<file path="config.mk">
export PLATFORM = asap7
export DESIGN_NAME = dest_reg_scoreboard_flat
export DESIGN_NICKNAME = d
export VERILOG_FILES = /design/src/rtl/dest_reg_scoreboard_if.sv /design/src/rtl/dest_reg_scoreboard.sv /design/src/flat_wrapper.sv
export SDC_FILE = /design/constraint.sdc
export NUM_CORES = 1
export LEC_CHECK = 0
export ABC_AREA = 0
export BUFFER_PORTS_ARGS = -buffer_cell BUFx2_ASAP7_75t_R
export CAP_MARGIN = 20
export CELL_PAD_IN_SITES_DETAIL_PLACEMENT = 1
export CELL_PAD_IN_SITES_GLOBAL_PLACEMENT = 1
export CORE_UTILIZATION = 39
export CORNER = TC
export CTS_CLUSTER_DIAMETER = 40
export DETAILED_ROUTE_END_ITERATION = 7
export PLACE_DENSITY_LB_ADDON = 0.1
export SETUP_SLACK_MARGIN = 10.0
export SYNTH_ARGS = -nofsm -noshare
export SYNTH_HDL_FRONTEND = slang
export SYNTH_SLANG_ARGS = --single-unit
</file>
<file path="constraint.sdc">
# times in ps, capacitances in fF
create_clock -name clk -period 280 [get_ports clk]
set_clock_uncertainty 5 [all_clocks]
set_input_delay 84 -clock clk [delete_from_list [all_inputs] [get_ports clk]]
set_output_delay 84 -clock clk [all_outputs]
set_load 5 [all_outputs]
</file>
<file path="src/rtl/dest_reg_scoreboard_if.sv">
// ID-stage request and scoreboard response bundle for dest_reg_scoreboard.
// The master drives the decoded ID instruction; the slave returns stall, forwarding and WB controls.
interface dest_reg_scoreboard_if #(
  parameter int REG_W = 5
);
  logic             id_valid;
  logic [REG_W-1:0] id_rs;
  logic [REG_W-1:0] id_rt;
  logic [REG_W-1:0] id_rd;
  logic             id_uses_rs;
  logic             id_uses_rt;
  logic [1:0]       id_regdst;
  logic             id_regwrite;
  logic             id_memread;
  logic             flush;

  logic             stall;
  logic [1:0]       fwd_a;
  logic [1:0]       fwd_b;
  logic [REG_W-1:0] ex_dest;
  logic [REG_W-1:0] mem_dest;
  logic [REG_W-1:0] wb_dest;
  logic             wb_we;

  modport master (
    output id_valid, id_rs, id_rt, id_rd, id_uses_rs, id_uses_rt,
           id_regdst, id_regwrite, id_memread, flush,
    input  stall, fwd_a, fwd_b, ex_dest, mem_dest, wb_dest, wb_we
  );

  modport slave (
    input  id_valid, id_rs, id_rt, id_rd, id_uses_rs, id_uses_rt,
           id_regdst, id_regwrite, id_memread, flush,
    output stall, fwd_a, fwd_b, ex_dest, mem_dest, wb_dest, wb_we
  );
endinterface

</file>
<file path="src/rtl/dest_reg_scoreboard.sv">
// Destination-register scoreboard for a five-stage core: load-use stall, EX forwarding, WB write port.
// Optional macro SCOREBOARD_STATS_EN adds the saturating stall_cnt output.
module dest_reg_scoreboard #(
  parameter int REG_W    = 5,
  parameter int LINK_REG = 31,
  parameter int CNT_W    = 16
) (
  input  logic                   clk,
  input  logic                   rst_n,
  dest_reg_scoreboard_if.slave   bus
`ifdef SCOREBOARD_STATS_EN
  ,
  output logic [CNT_W-1:0]       stall_cnt
`endif
);

  localparam logic [REG_W-1:0] LINK_ADDR = REG_W'(LINK_REG);

  // ID resolve
  logic [REG_W-1:0]       id_dest;
  logic                   id_we;
  logic [1:0][REG_W-1:0]  id_src;
  logic [1:0]             id_uses;

  // EX stage
  logic                   ex_valid_q, ex_valid_d;
  logic                   ex_we_q, ex_we_d;
  logic                   ex_load_q, ex_load_d;
  logic [REG_W-1:0]       ex_dest_q, ex_dest_d;
  logic [1:0][REG_W-1:0]  ex_src_q, ex_src_d;
  logic [1:0]             ex_uses_q, ex_uses_d;

  // MEM and WB stages
  logic                   mem_valid_q, mem_we_q, mem_load_q;
  logic [REG_W-1:0]       mem_dest_q;
  logic                   wb_valid_q, wb_we_q;
  logic [REG_W-1:0]       wb_dest_q;

  logic [1:0]             src_hit;
  logic [1:0][1:0]        fwd_sel;
  logic                   stall_w;
  logic                   ex_take;
  logic                   mem_fwd_ok;
  logic                   wb_fwd_ok;

  always_comb begin
    id_dest = '0;
    unique case (bus.id_regdst)
      2'b00:   id_dest = bus.id_rt;
      2'b01:   id_dest = bus.id_rd;
      2'b10:   id_dest = LINK_ADDR;
      default: id_dest = '0;
    endcase
  end

  assign id_we   = bus.id_valid & bus.id_regwrite & (bus.id_regdst != 2'b11) & (id_dest != '0);
  assign id_src  = {bus.id_rt, bus.id_rs};
  assign id_uses = {bus.id_uses_rt, bus.id_uses_rs};

  // Index 0 is operand A (rs), index 1 is operand B (rt).
  // A load sitting in MEM is excluded as a source; the load-use stall makes WB supply it instead.
  assign mem_fwd_ok = mem_valid_q & mem_we_q & ~mem_load_q;
  assign wb_fwd_ok  = wb_valid_q & wb_we_q;

  for (genvar gi = 0; gi < 2; gi++) begin : g_operand
    assign src_hit[gi] = id_uses[gi] & (id_src[gi] == ex_dest_q);
    assign fwd_sel[gi] = (ex_uses_q[gi] & mem_fwd_ok & (mem_dest_q == ex_src_q[gi])) ? 2'b10 :
                         (ex_uses_q[gi] & wb_fwd_ok  & (wb_dest_q  == ex_src_q[gi])) ? 2'b01 :
                                                                                     2'b00;
  end

  assign stall_w = bus.id_valid & ex_valid_q & ex_load_q & ex_we_q & (|src_hit);
  assign ex_take = bus.id_valid & ~stall_w & ~bus.flush;

  always_comb begin
    ex_valid_d = 1'b0;
    ex_we_d    = 1'b0;
    ex_load_d  = 1'b0;
    ex_dest_d  = '0;
    ex_src_d   = '0;
    ex_uses_d  = '0;
    if (ex_take) begin
      ex_valid_d = 1'b1;
      ex_we_d    = id_we;
      ex_load_d  = bus.id_memread;
      ex_dest_d  = id_dest;
      ex_src_d   = id_src;
      ex_uses_d  = id_uses;
    end
  end

  // EX/MEM/WB always advance; a stall only injects a bubble into EX.
  always_ff @(posedge clk or negedge rst_n) begin
    if (!rst_n) begin
      ex_valid_q  <= 1'b0;
      ex_we_q     <= 1'b0;
      ex_load_q   <= 1'b0;
      ex_dest_q   <= '0;
      ex_src_q    <= '0;
      ex_uses_q   <= '0;
      mem_valid_q <= 1'b0;
      mem_we_q    <= 1'b0;
      mem_load_q  <= 1'b0;
      mem_dest_q  <= '0;
      wb_valid_q  <= 1'b0;
      wb_we_q     <= 1'b0;
      wb_dest_q   <= '0;
    end else begin
      ex_valid_q  <= ex_valid_d;
      ex_we_q     <= ex_we_d;
      ex_load_q   <= ex_load_d;
      ex_dest_q   <= ex_dest_d;
      ex_src_q    <= ex_src_d;
      ex_uses_q   <= ex_uses_d;
      mem_valid_q <= ex_valid_q;
      mem_we_q    <= ex_we_q;
      mem_load_q  <= ex_load_q;
      mem_dest_q  <= ex_dest_q;
      wb_valid_q  <= mem_valid_q;
      wb_we_q     <= mem_we_q;
      wb_dest_q   <= mem_dest_q;
    end
  end

  assign bus.stall    = stall_w;
  assign bus.fwd_a    = fwd_sel[0];
  assign bus.fwd_b    = fwd_sel[1];
  assign bus.ex_dest  = ex_dest_q;
  assign bus.mem_dest = mem_dest_q;
  assign bus.wb_dest  = wb_dest_q;
  assign bus.wb_we    = wb_valid_q & wb_we_q;

`ifdef SCOREBOARD_STATS_EN
  logic [CNT_W-1:0] stall_cnt_q;

  always_ff @(posedge clk or negedge rst_n) begin
    if (!rst_n) begin
      stall_cnt_q <= '0;
    end else if (stall_w && (stall_cnt_q != '1)) begin
      stall_cnt_q <= stall_cnt_q + CNT_W'(1);
    end
  end

  assign stall_cnt = stall_cnt_q;
`endif

endmodule
</file>
<file path="src/flat_wrapper.sv">
// flat-port wrapper written by rule: the top's interface ports become plain ports
module dest_reg_scoreboard_flat 
#(
  parameter int REG_W    = 5,
  parameter int LINK_REG = 31,
  parameter int CNT_W    = 16
)
  (clk, rst_n, bus_id_valid, bus_id_rs, bus_id_rt, bus_id_rd, bus_id_uses_rs, bus_id_uses_rt, bus_id_regdst, bus_id_regwrite, bus_id_memread, bus_flush, bus_stall, bus_fwd_a, bus_fwd_b, bus_ex_dest, bus_mem_dest, bus_wb_dest, bus_wb_we);
  dest_reg_scoreboard_if #(.REG_W(REG_W)) bus_i ();
  input  logic clk;
  input  logic rst_n;
  input wire logic [$bits(bus_i.id_valid)-1:0] bus_id_valid;
  input wire logic [$bits(bus_i.id_rs)-1:0] bus_id_rs;
  input wire logic [$bits(bus_i.id_rt)-1:0] bus_id_rt;
  input wire logic [$bits(bus_i.id_rd)-1:0] bus_id_rd;
  input wire logic [$bits(bus_i.id_uses_rs)-1:0] bus_id_uses_rs;
  input wire logic [$bits(bus_i.id_uses_rt)-1:0] bus_id_uses_rt;
  input wire logic [$bits(bus_i.id_regdst)-1:0] bus_id_regdst;
  input wire logic [$bits(bus_i.id_regwrite)-1:0] bus_id_regwrite;
  input wire logic [$bits(bus_i.id_memread)-1:0] bus_id_memread;
  input wire logic [$bits(bus_i.flush)-1:0] bus_flush;
  output wire logic [$bits(bus_i.stall)-1:0] bus_stall;
  output wire logic [$bits(bus_i.fwd_a)-1:0] bus_fwd_a;
  output wire logic [$bits(bus_i.fwd_b)-1:0] bus_fwd_b;
  output wire logic [$bits(bus_i.ex_dest)-1:0] bus_ex_dest;
  output wire logic [$bits(bus_i.mem_dest)-1:0] bus_mem_dest;
  output wire logic [$bits(bus_i.wb_dest)-1:0] bus_wb_dest;
  output wire logic [$bits(bus_i.wb_we)-1:0] bus_wb_we;
  assign bus_i.id_valid = bus_id_valid;
  assign bus_i.id_rs = bus_id_rs;
  assign bus_i.id_rt = bus_id_rt;
  assign bus_i.id_rd = bus_id_rd;
  assign bus_i.id_uses_rs = bus_id_uses_rs;
  assign bus_i.id_uses_rt = bus_id_uses_rt;
  assign bus_i.id_regdst = bus_id_regdst;
  assign bus_i.id_regwrite = bus_id_regwrite;
  assign bus_i.id_memread = bus_id_memread;
  assign bus_i.flush = bus_flush;
  assign bus_stall = bus_i.stall;
  assign bus_fwd_a = bus_i.fwd_a;
  assign bus_fwd_b = bus_i.fwd_b;
  assign bus_ex_dest = bus_i.ex_dest;
  assign bus_mem_dest = bus_i.mem_dest;
  assign bus_wb_dest = bus_i.wb_dest;
  assign bus_wb_we = bus_i.wb_we;
  dest_reg_scoreboard #(.REG_W(REG_W), .LINK_REG(LINK_REG), .CNT_W(CNT_W)) u_core (.clk(clk), .rst_n(rst_n), .bus(bus_i));
endmodule
</file>
==> run metrics, run 1 <==
port bufs 45; Worst EP required approximately 190 ps; Syn Std Cell Area between 20 and 30 um2; Fmax achieved roughly 2700 MHz; crit-path max FO 3; setup TNS -438 ps; fin nets approximately 300; register area share after synthesis 0.530; critical path class flip-flop to primary output; largest area contributor in the netlist DFFASRHQNx1; depth of the CTS H-tree 2; detailed-route DRC error count 0; startpoint types flip-flop; CTS Buffer Depth 2; diode count 0; Slew Limit Fails 0; Avg Inst Size Synth between 0.15 and 0.2 um2; DP HPWL 422 um; area delta synth->final 52.4%; critical path arrival 288 ps; DRT Wirelength ~500 um; final hold violations 0; Worst Max-Slew Pin Slew roughly 150 ps; area share of the largest cell type after synthesis 0.530; die width between 10 and 15 um; worst hold slack a little over 40 ps; Area contributors post-synth DFFASRHQNx1 53%, XNOR2x2 11%, AND2x2 6.6%; Placer Congestion about 0.53; Worst Hold Class flip-flop to flip-flop; Final ANT Viol Nets 0; via count ~1700; Unique masters post-synth 26; die height between 10 and 15 um; maxcap violations 0; RSZ-0062 raised after global routing true; post-route cell area approximately 38 um2; IO Pins 46; most frequent cells in the layout 40 x BUFx3, 35 x DFFASRHQNx1, 35 x TIEHIx1, 29 x BUFx2, 23 x INVx1; outcome complete, but fails checks; TritonCTS buffer count 5; global router's overall resource usage 0.0662; core footprint approximately 62 um2; DR iter-0 viols 30; First-pass DRT Iterations 2; largest net degree at the start of global routing 36; Power Total 274 uW; Post-Synthesis Cells 158; Clock transition at path regs 31 ps; Worst slew margin 0.522; gr ovfl total 0; row cnt 29; Tmin final approximately 380 ps; Clk Latency, worst-skew pair ~50 ps; clock sink total 35; Ys Warns 1; Placed Instance Area roughly 36 um2; first-pass GRT wire length between 800 and 900 um; starting density of the core 0.403; Root Buffer BUFx2; final worst slack -97.3 ps; PD cells slightly above 7000 nW/um2; pre-CTS WS -76.1 ps; routed length per placed instance between 1 and 1.5 um; crit end category primary output; number of global-route vias before repair 1856; failing checks setup timing; Peak VDD IR 1.46 mV; Die ar. between 100 and 150 um2; Final setup viols 14; FF+latch count, synth 35; CTS tree built; leading cell type in the layout, fill and taps excluded BUFx3; ratio of cells with drive above 1 in the final layout 0.572; Tcrit/Tclk final 1.35; routed vias/inst slightly above 5; P_leak around 0.032 uW
synth_stat cells:
cell type / n
AND2x2: 19
AND3x1: 2
AND4x1: 2
AND4x2: 1
AND5x1: 1
AO21x1: 2
AO221x1: 1
AO222x2: 1
AO22x1: 1
AOI21x1: 1
BUFx2: 2
BUFx6f: 2
DFFASRHQNx1: 35
INVx1: 35
NAND2x1: 3
NOR2x1: 2
OA21x2: 6
OA22x2: 1
OAI21x1: 5
OR2x2: 1
OR3x1: 1
OR4x1: 7
OR5x1: 2
TIEHIx1: 1
XNOR2x2: 17
XOR2x2: 7
state kept, by name, summed over array words and instances (netlist names):
signal	count
u_core.bus.wb_dest	5
u_core.mem_we_q	1
u_core.ex_we_q	1
u_core.bus.ex_dest	5
u_core.ex_load_q	1
u_core.ex_valid_q	1
u_core.ex_uses_q	2
u_core.mem_valid_q	1
u_core.wb_we_q	1
u_core.wb_valid_q	1
u_core.mem_load_q	1
u_core.bus.mem_dest	5
u_core.ex_src_q	10
routing by layer:
metal | routed length [um] | global-route usage | vias up
M1 | - | - | 694
M6 | 0 | 0 | 0
M2 | 164 | 0.114 | 914
M3 | 276 | 0.150 | 70
M7 | 0 | 0 | -
M5 | 25 | 0.0311 | 0
M4 | 34 | 0.0257 | 26
logic make-up (layout without fill, tap and decap cells):
group | Yosys count | in the layout | synth area share
and+or+nand+nor | 41 | 41 | 0.153
other | 1 | 35 | 0.00175
AOI/OAI and AO/OA | 18 | 18 | 0.0832
DFF | 35 | 35 | 0.530
xor gates and xnor gates | 24 | 24 | 0.154
buffers and inverters | 39 | 125 | 0.0786
worst max-delay path, stage by stage (launching register included):
cell and delay [ps]:
DFFASRHQNx1 73, XNOR2x2 42, OR4x1 38, OR4x1 45, NAND2x2 18, BUFx6f 21
stage by stage:
| stage | cells | utilization |
|---|---|---|
| 2_1_floorplan | 192 | - |
| 3_3_place_gp | 324 | 0.572 |
| 3_5_place_dp | 324 | 0.572 |
| 4_1_cts | 334 | 0.603 |
| 5_1_grt | 336 | 0.614 |
| 6_report | 336 | 0.614 |
report_power, final:
group          total, uW  internal, uW  leakage, uW  switching, uW
Sequential           105           100      0.00532           5.17
Combinational       77.2          43.4       0.0259           33.8
Clock               91.5          45.0     0.000887           46.5
Total                274           188       0.0321           85.5
worst paths after layout:
check / from / to / slack (ps) / depth (start not counted)
worst min register to register: u_core.mem_valid_q / u_core.wb_valid_q / 40 / 1
min in group asynchronous: rst_n / u_core.ex_load_q / 45 / 1
worst max register to register: u_core.bus.ex_dest[1] / u_core.ex_src_q[1] / -3 / 6
max in group asynchronous: rst_n / u_core.ex_src_q[3] / 185 / 1
worst min-delay path: u_core.mem_valid_q / u_core.wb_valid_q / 40 / 1
worst max-delay path: u_core.bus.ex_dest[1] / bus_stall / -97 / 5
what timing repair did:
| item | 4_1_cts | 5_1_grt |
|---|---|---|
| hold buffers | 0 | 0 |
| gates resized for setup | 41 | 22 |
| pin swaps | 8 | 4 |
| endpoints found under the setup margin | 34 | 41 |
| setup buffers | 4 | 3 |
| hold endpoints to repair | 0 | 0 |
| cloned | 1 | 0 |
final cells by class:
class,instances,area (um2)
tap,58,1.69
clock buffer,7,0.744
inverter,35,1.74
timing repair buffer,83,8.02
multi-input combinational,83,11.2
tie,35,1.53
fill,442,24.0
sequential,35,13.3
Note: power is estimated with default switching activity, not from simulation.
==> inputs of run 2 (changes only) <==
- ABC_AREA: 0 -> 1
- CORE_ASPECT_RATIO: unset -> 1.5
- CORE_MARGIN: unset -> 1.5
- CORE_UTILIZATION: 39 -> 41
==> run 2 against run 1 <==
  * The flow still finishes with violations (setup timing)
  * Cell count is 12% higher
  * Routed wire length grew 6.6%
  * Fmax up 9.3%
  * Sequential power about the same
  * First-iteration DRC count is 57% lower
  * Sequential share of layout area is 3.5 points lower
  * Clock power rose by 0.7%
  * Critical path type unchanged
==> run metrics, run 2 <==
outcome complete, but fails checks; failing checks setup timing; register area share after synthesis 0.418 (-0.111); detailed-route DRC error count 0 (unchanged); final worst slack -65.2 ps (+32.1 ps); Syn Std Cell Area 31.7 um2 (+27%); CTS Buffer Depth 2 (unchanged); gr ovfl total 0 (unchanged); Final ANT Viol Nets 0 (unchanged); IO Pins 46 (unchanged); startpoint types flip-flop; Die ar. 140 um2 (+40%); Unique masters post-synth 29 (+12%); Ys Warns 1 (unchanged); port bufs 45 (unchanged); Worst slew margin 0.527 (+0.00536); number of global-route vias before repair 1928 (+3.9%); DRT Wirelength 534 um (+6.6%); routed vias/inst 4.75 (-6.2%); fraction of registers with async set/reset 1.00 (unchanged); largest net degree at the start of global routing 36 (unchanged); TritonCTS buffer count 5 (unchanged); Clock transition at path regs 31 ps (about the same); die height 13.8 um (+38%); setup TNS -307 ps (+131 ps); cell with the most instances after synthesis INVx1; first-pass GRT wire length 908 um (+11%); diode count 0 (unchanged); P_leak 0.0308 uW (-4.2%); Tmin final 345 ps (-32.1 ps); Avg Inst Size Synth 0.168 um2 (+5.8%); Clk Latency, worst-skew pair 52 ps (about the same); core footprint 75.1 um2 (+21%); GRT M2 Usage 0.0849 (-0.0287); row cnt 39 (+34%); fin nets 321 (+5.9%); gr busiest metal M3; First-pass DRT Iterations 2 (unchanged); M4 GRT Util 0.0258 (+0.0000559); critical path's largest stage delay 70 ps (-2 ps); maxcap violations 0 (unchanged); Area contributors post-synth DFFASRHQNx1 42%, NOR3x2 17%, XNOR2x1 5.5%; clock sink total 35 (unchanged); worst path cell trace INVx3 -> BUFx3 -> NAND2x1 -> AND4x1 -> AND2x4 -> NOR2x2 -> BUFx6f; delay-heaviest family, CP simple AND/OR/NAND/NOR gates; DR iter-0 viols 13 (-57%); max reg flops 10 (unchanged); starting density of the core 0.422 (+0.0195); critical path arrival 256 ps (-32 ps); Power Total 280 uW (+2.4%); Placer Congestion 0.556 (+5.3%); Fmax achieved 2900 MHz (+9.3%); Worst Hold Class flip-flop to flip-flop; Worst Max-Slew Pin Slew 151 ps (-1.71 ps); most frequent cells in the layout 35 x INVx1, 35 x DFFASRHQNx1, 35 x TIEHIx1, 33 x BUFx3, 32 x BUFx2; crit end category primary output; Tcrit/Tclk final 1.23 (-0.115); FF+latch count, synth 35 (unchanged); FILL cells 537 (+21%); ratio of cells with drive above 1 in the final layout 0.441 (-0.131); Final setup viols 6 (-8); CTS tree built; area delta synth->final 33.7%; Slew Limit Fails 0 (unchanged); Root Buffer BUFx2; routed length per placed instance 1.42 um (-4.5%); global router's overall resource usage 0.0520 (-0.0142); Worst EP required 191 ps (about the same); RSZ-0062 raised after global routing true; largest area contributor in the netlist DFFASRHQNx1; Slowest-stage cell, CP DFFASRHQNx1; Peak VDD IR 1.79 mV (+23%); internal reg-to-reg setup slack 23 ps (+26 ps); largest reg by FF count u_core.ex_src_q; PD cells 6610 nW/um2 (-7.9%); DP HPWL 471 um (+12%); critical path class flip-flop to primary output; grt M3 use 0.120 (-0.0305); crit-path max FO 4 (+1); Post-Synthesis Cells 189 (+20%); ys flop type DFFASRHQNx1; depth of the CTS H-tree 2 (unchanged); final hold violations 0 (unchanged); worst path buffer plus inverter count 3 (+2); via count 1783 (+4.6%); most frequent cells after synthesis 36 x INVx1, 35 x DFFASRHQNx1, 18 x NOR3x2; area share of the largest cell type after synthesis 0.418 (-0.111); die width 10.2 um (+1.7%)
-- run 2: cell count changes after synthesis, moves of 5 or more --
cell / previous run / this run
NAND2x1: 3 / 13
OA21x2: 6 / 1
NOR2x1: 2 / 10
AND2x2: 19 / 2
OR4x1: 7 / 2
XNOR2x2: 17 / 7
INVx2: 0 / 7
NOR3x2: 0 / 18
XNOR2x1: 0 / 10
-- run 2: metal layers --
layer / wire, um / share of wire
M7: 0 / 0
M2: 162 / 0.30
M5: 23 / 0.043
M4: 39 / 0.073
M6: 0 / 0
M3: 308 / 0.58
-- run 2: where the power goes --
group / internal, uW / leakage (uW) / switching (uW)
sequential: 100 / 0.00532 / 6.29
clock: 45.4 / 0.000887 / 46.7
combinational: 37.2 / 0.0246 / 44.6
total: 183 / 0.0308 / 97.6
-- run 2: final timing paths --
check	start	to	depth (start not counted)
setup / recovery	u_core.bus.mem_dest[4]	bus_fwd_b[0]	7
hold / removal	u_core.mem_valid_q	u_core.wb_valid_q	1
setup reg to reg	u_core.bus.ex_dest[3]	u_core.bus.ex_dest[1]	7
hold reg to reg	u_core.mem_valid_q	u_core.wb_valid_q	1
max in group asynchronous	rst_n	u_core.bus.wb_dest[2]	1
min in group asynchronous	rst_n	u_core.mem_we_q	1
-- run 2: logic make-up after synthesis --
logic type | Yosys count | synth area share
AOI/OAI and AO/OA | 16 | 0.0602
xor gates and xnor gates | 20 | 0.106
buffers and inverters | 51 | 0.0947
DFF | 35 | 0.418
other | 1 | 0.00138
and+or+nand+nor | 66 | 0.320
-- run 2: worst reg2reg max path, stage by stage, from the launching register on --
cell and delay, ps:
DFFASRHQNx1 78, XNOR2x1 29, NOR2x1 19, NAND3x1 20, AOI21x1 15, BUFx3 25, BUFx12f 26, NOR3x2 20
-- run 2: timing repair --
action,in CTS,in global routing
hold buffers,0,0
setup buffers,6,4
pin swaps,6,1
cloned,0,0
setup endpoints to repair,14,28
resized for setup,30,11
-- run 2: cell type report --
class	count	area (um2)	share of cell area
Multi-Input combinational cell	102	15.6	0.367
Timing Repair Buffer	73	6.85	0.162
Clock buffer	8	0.787	0.0186
Tie cell	35	1.53	0.0361
Inverter	44	2.13	0.0502
Sequential cell	35	13.3	0.313
Tap cell	78	2.27	0.0536
-- run 2: through the flow --
stage                     hold WS, ps  setup slack, ps   util  instance area, um2  cells
after floorplan                  44.6            -10.8      -                33.4    223
after global placement           45.2            -22.5  0.532                39.9    359
after detailed placement         45.4            -23.4  0.532                39.9    359
after CTS                        40.8            -70.6  0.558                41.9    372
after global routing             41.8            -77.0  0.565                42.4    375
final                            40.8            -65.2  0.565                42.4    375
==> inputs of run 3 (changes only) <==
- MAX_ROUTING_LAYER: unset -> M5
- PLACE_DENSITY: unset -> 0.84
- PLACE_DENSITY_LB_ADDON: 0.1 -> unset
==> run 3 against run 2 <==
  * The run still ends with setup timing unresolved
  * Non-clock buffer count is 1 higher
  * Via count up 2.3%
  * Utilization is 0.62 points higher
  * Sequential cell count did not move
  * Sequential share of layout area decreased by 0.34 points
  * Critical endpoint is now bus_fwd_a[0]
  * First-iteration DRC count up 85%
  * Cell count increased by 0.27%
==> run metrics, run 3 (same netlist as run 2, synthesis figures left out) <==
outcome complete, but fails checks; failing checks setup timing; clock sink total 35 (unchanged); gr ovfl total 0 (unchanged); Power Total 282 uW (+0.43%); First-pass DRT Iterations 2 (unchanged); Critical R2R Launch u_core.bus.ex_dest[0]; largest net degree at the start of global routing 36 (unchanged); diode count 0 (unchanged); Clock transition at path regs 31 ps (about the same); via count 1824 (+2.3%); Final setup viols 6 (unchanged); first-pass GRT wire length 944 um (+4.0%); fin nets 322 (+0.31%); RSZ-0062 raised after global routing true; crit end category primary output; detailed-route DRC error count 0 (unchanged); Tcrit/Tclk final 1.23 (+0.00187); die height 13.8 um (unchanged); critical path's largest stage delay 71 ps (about the same); max reg flops 10 (unchanged); Slew Limit Fails 0 (unchanged); setup TNS -302 ps (+5.17 ps); Final ANT Viol Nets 0 (unchanged); Power Internal 184 uW (+0.49%); number of global-route vias before repair 2034 (+5.5%); final cell count without fillers 376 (+0.27%); combinational share of power 0.297 (+0.005); Worst Hold Class flip-flop to flip-flop; FF-to-FF End u_core.ex_src_q[4]; Peak VDD IR 2.05 mV (+14%); Worst Max-Slew Pin Slew 153 ps (+1.53 ps); starting density of the core 0.422 (unchanged); placed cells 361 (+0.56%); critical path class flip-flop to primary output; internal reg-to-reg setup slack 18 ps (-4 ps); ratio of cells with drive above 1 in the final layout 0.450 (+0.00859); startpoint types flip-flop; final hold violations 0 (unchanged); routed length per placed instance 1.54 um (+8.3%); DRT Wirelength 580 um (+8.6%); FILL cells 522 (-2.8%); Slowest-stage cell, CP DFFASRHQNx1; Crit. Startpoint u_core.bus.mem_dest[2]; Clk Latency, worst-skew pair 52 ps (about the same); most frequent cells in the layout 35 x DFFASRHQNx1, 35 x TIEHIx1, 33 x INVx1, 33 x BUFx2, 29 x BUFx3; area delta synth->final 35.2%; Fmax achieved 2890 MHz (-0.15%); core footprint 75.1 um2 (unchanged); Worst EP required 191 ps (about the same); DP HPWL 509 um (+7.9%); CTS Buffer Depth 2 (unchanged); worst path cell trace INVx3 -> BUFx3 -> AOI22x1 -> OA21x2 -> AND3x4 -> NOR2x2 -> BUFx6f; CTS hold repair buffers 0 (unchanged); final worst slack -65.7 ps (-0.522 ps); critical path arrival 257 ps (about the same); Worst slew margin 0.522 (-0.00477); largest reg by FF count u_core.ex_src_q; port bufs 45 (unchanged); row cnt 39 (unchanged); maxcap violations 0 (unchanged); DR iter-0 viols 24 (+11); IO Pins 46 (unchanged); Clock Power Share 0.324 (-0.004); depth of the CTS H-tree 2 (unchanged); crit-path max FO 4 (unchanged); TritonCTS buffer count 5 (unchanged); global router's overall resource usage 0.0718 (+0.0198); P_leak 0.0320 uW (+4.0%); Die ar. 140 um2 (unchanged); Critical Path End bus_fwd_a[0]; NetSw 97.9 uW (+0.32%); routed vias/inst 4.85 (+2.0%); CTS tree built; Tmin final 346 ps (+0.522 ps); sw frac 0.348 (-0.000395); Placer Congestion 0.569 (+2.4%); PD cells 6570 nW/um2 (-0.66%); die width 10.2 um (unchanged); Root Buffer BUFx2; Flop pwr share 0.379 (about the same); path depth of the worst reg2reg path 7 (unchanged); worst hold slack 40.7 ps (-0.128 ps)
-- run 3: worst max-delay path: cells and delay by family, from the launching register on --
family          cells  cell delay, ps
flops               1              71
simple gates        2              39
buf+inv             3              55
compound gates      2              38
-- run 3: power groups by stage --
stage,sequential [uW],clock [uW],combinational (uW)
after floorplan,109,0,55.2
after global placement,110,0,76.7
after detailed placement,110,0,77.8
after CTS,107,92.9,81.9
after global routing,107,97.6,87.7
final,107,91.1,83.7
-- run 3: repair_timing --
item,4_1_cts,5_1_grt
setup buffers,5,3
endpoints found under the hold margin,0,0
gates resized for setup,35,14
endpoints found under the setup margin,27,37
pin swaps,5,6
-- run 3: layout make-up --
class	count	area (um2)	area share
clock buffers	8	0.787	0.0184
multi-input cells	102	15.6	0.363
repair buffers	74	7.28	0.170
inverters	44	2.17	0.0507
flip-flops and latches	35	13.3	0.309
well taps	78	2.27	0.0530
tie cells	35	1.53	0.0357
-- run 3: worst min-delay path by stage --
| stage | startpoint | end | slack [ps] | cells past startpoint |
|---|---|---|---|---|
| after floorplan | u_core.mem_valid_q | u_core.wb_valid_q | 45 | 1 |
| after global placement | u_core.mem_valid_q | u_core.wb_valid_q | 45 | 1 |
| after detailed placement | u_core.mem_valid_q | u_core.wb_valid_q | 46 | 1 |
| after CTS | u_core.mem_valid_q | u_core.wb_valid_q | 40 | 1 |
| after global routing | u_core.mem_valid_q | u_core.wb_valid_q | 42 | 1 |
| final | u_core.mem_valid_q | u_core.wb_valid_q | 41 | 1 |
-- run 3: through the flow --
step,utilization,setup WS (ps),instance area [um2]
after detailed placement,0.535,-22.2,40.1
after CTS,0.562,-70.8,42.2
after global routing,0.571,-78.4,42.9
after global placement,0.535,-22.2,40.1
after floorplan,-,-10.8,33.4
final,0.571,-65.7,42.9
-- run 3: metal layers --
layer | track usage | vias up | wire [um]
M6 | - | 0 | 0
M4 | 0.0234 | 28 | 43
M3 | 0.126 | 82 | 337
M5 | 0.0330 | 0 | 38
M1 | - | 720 | -
M7 | - | - | 0
M2 | 0.0840 | 994 | 161
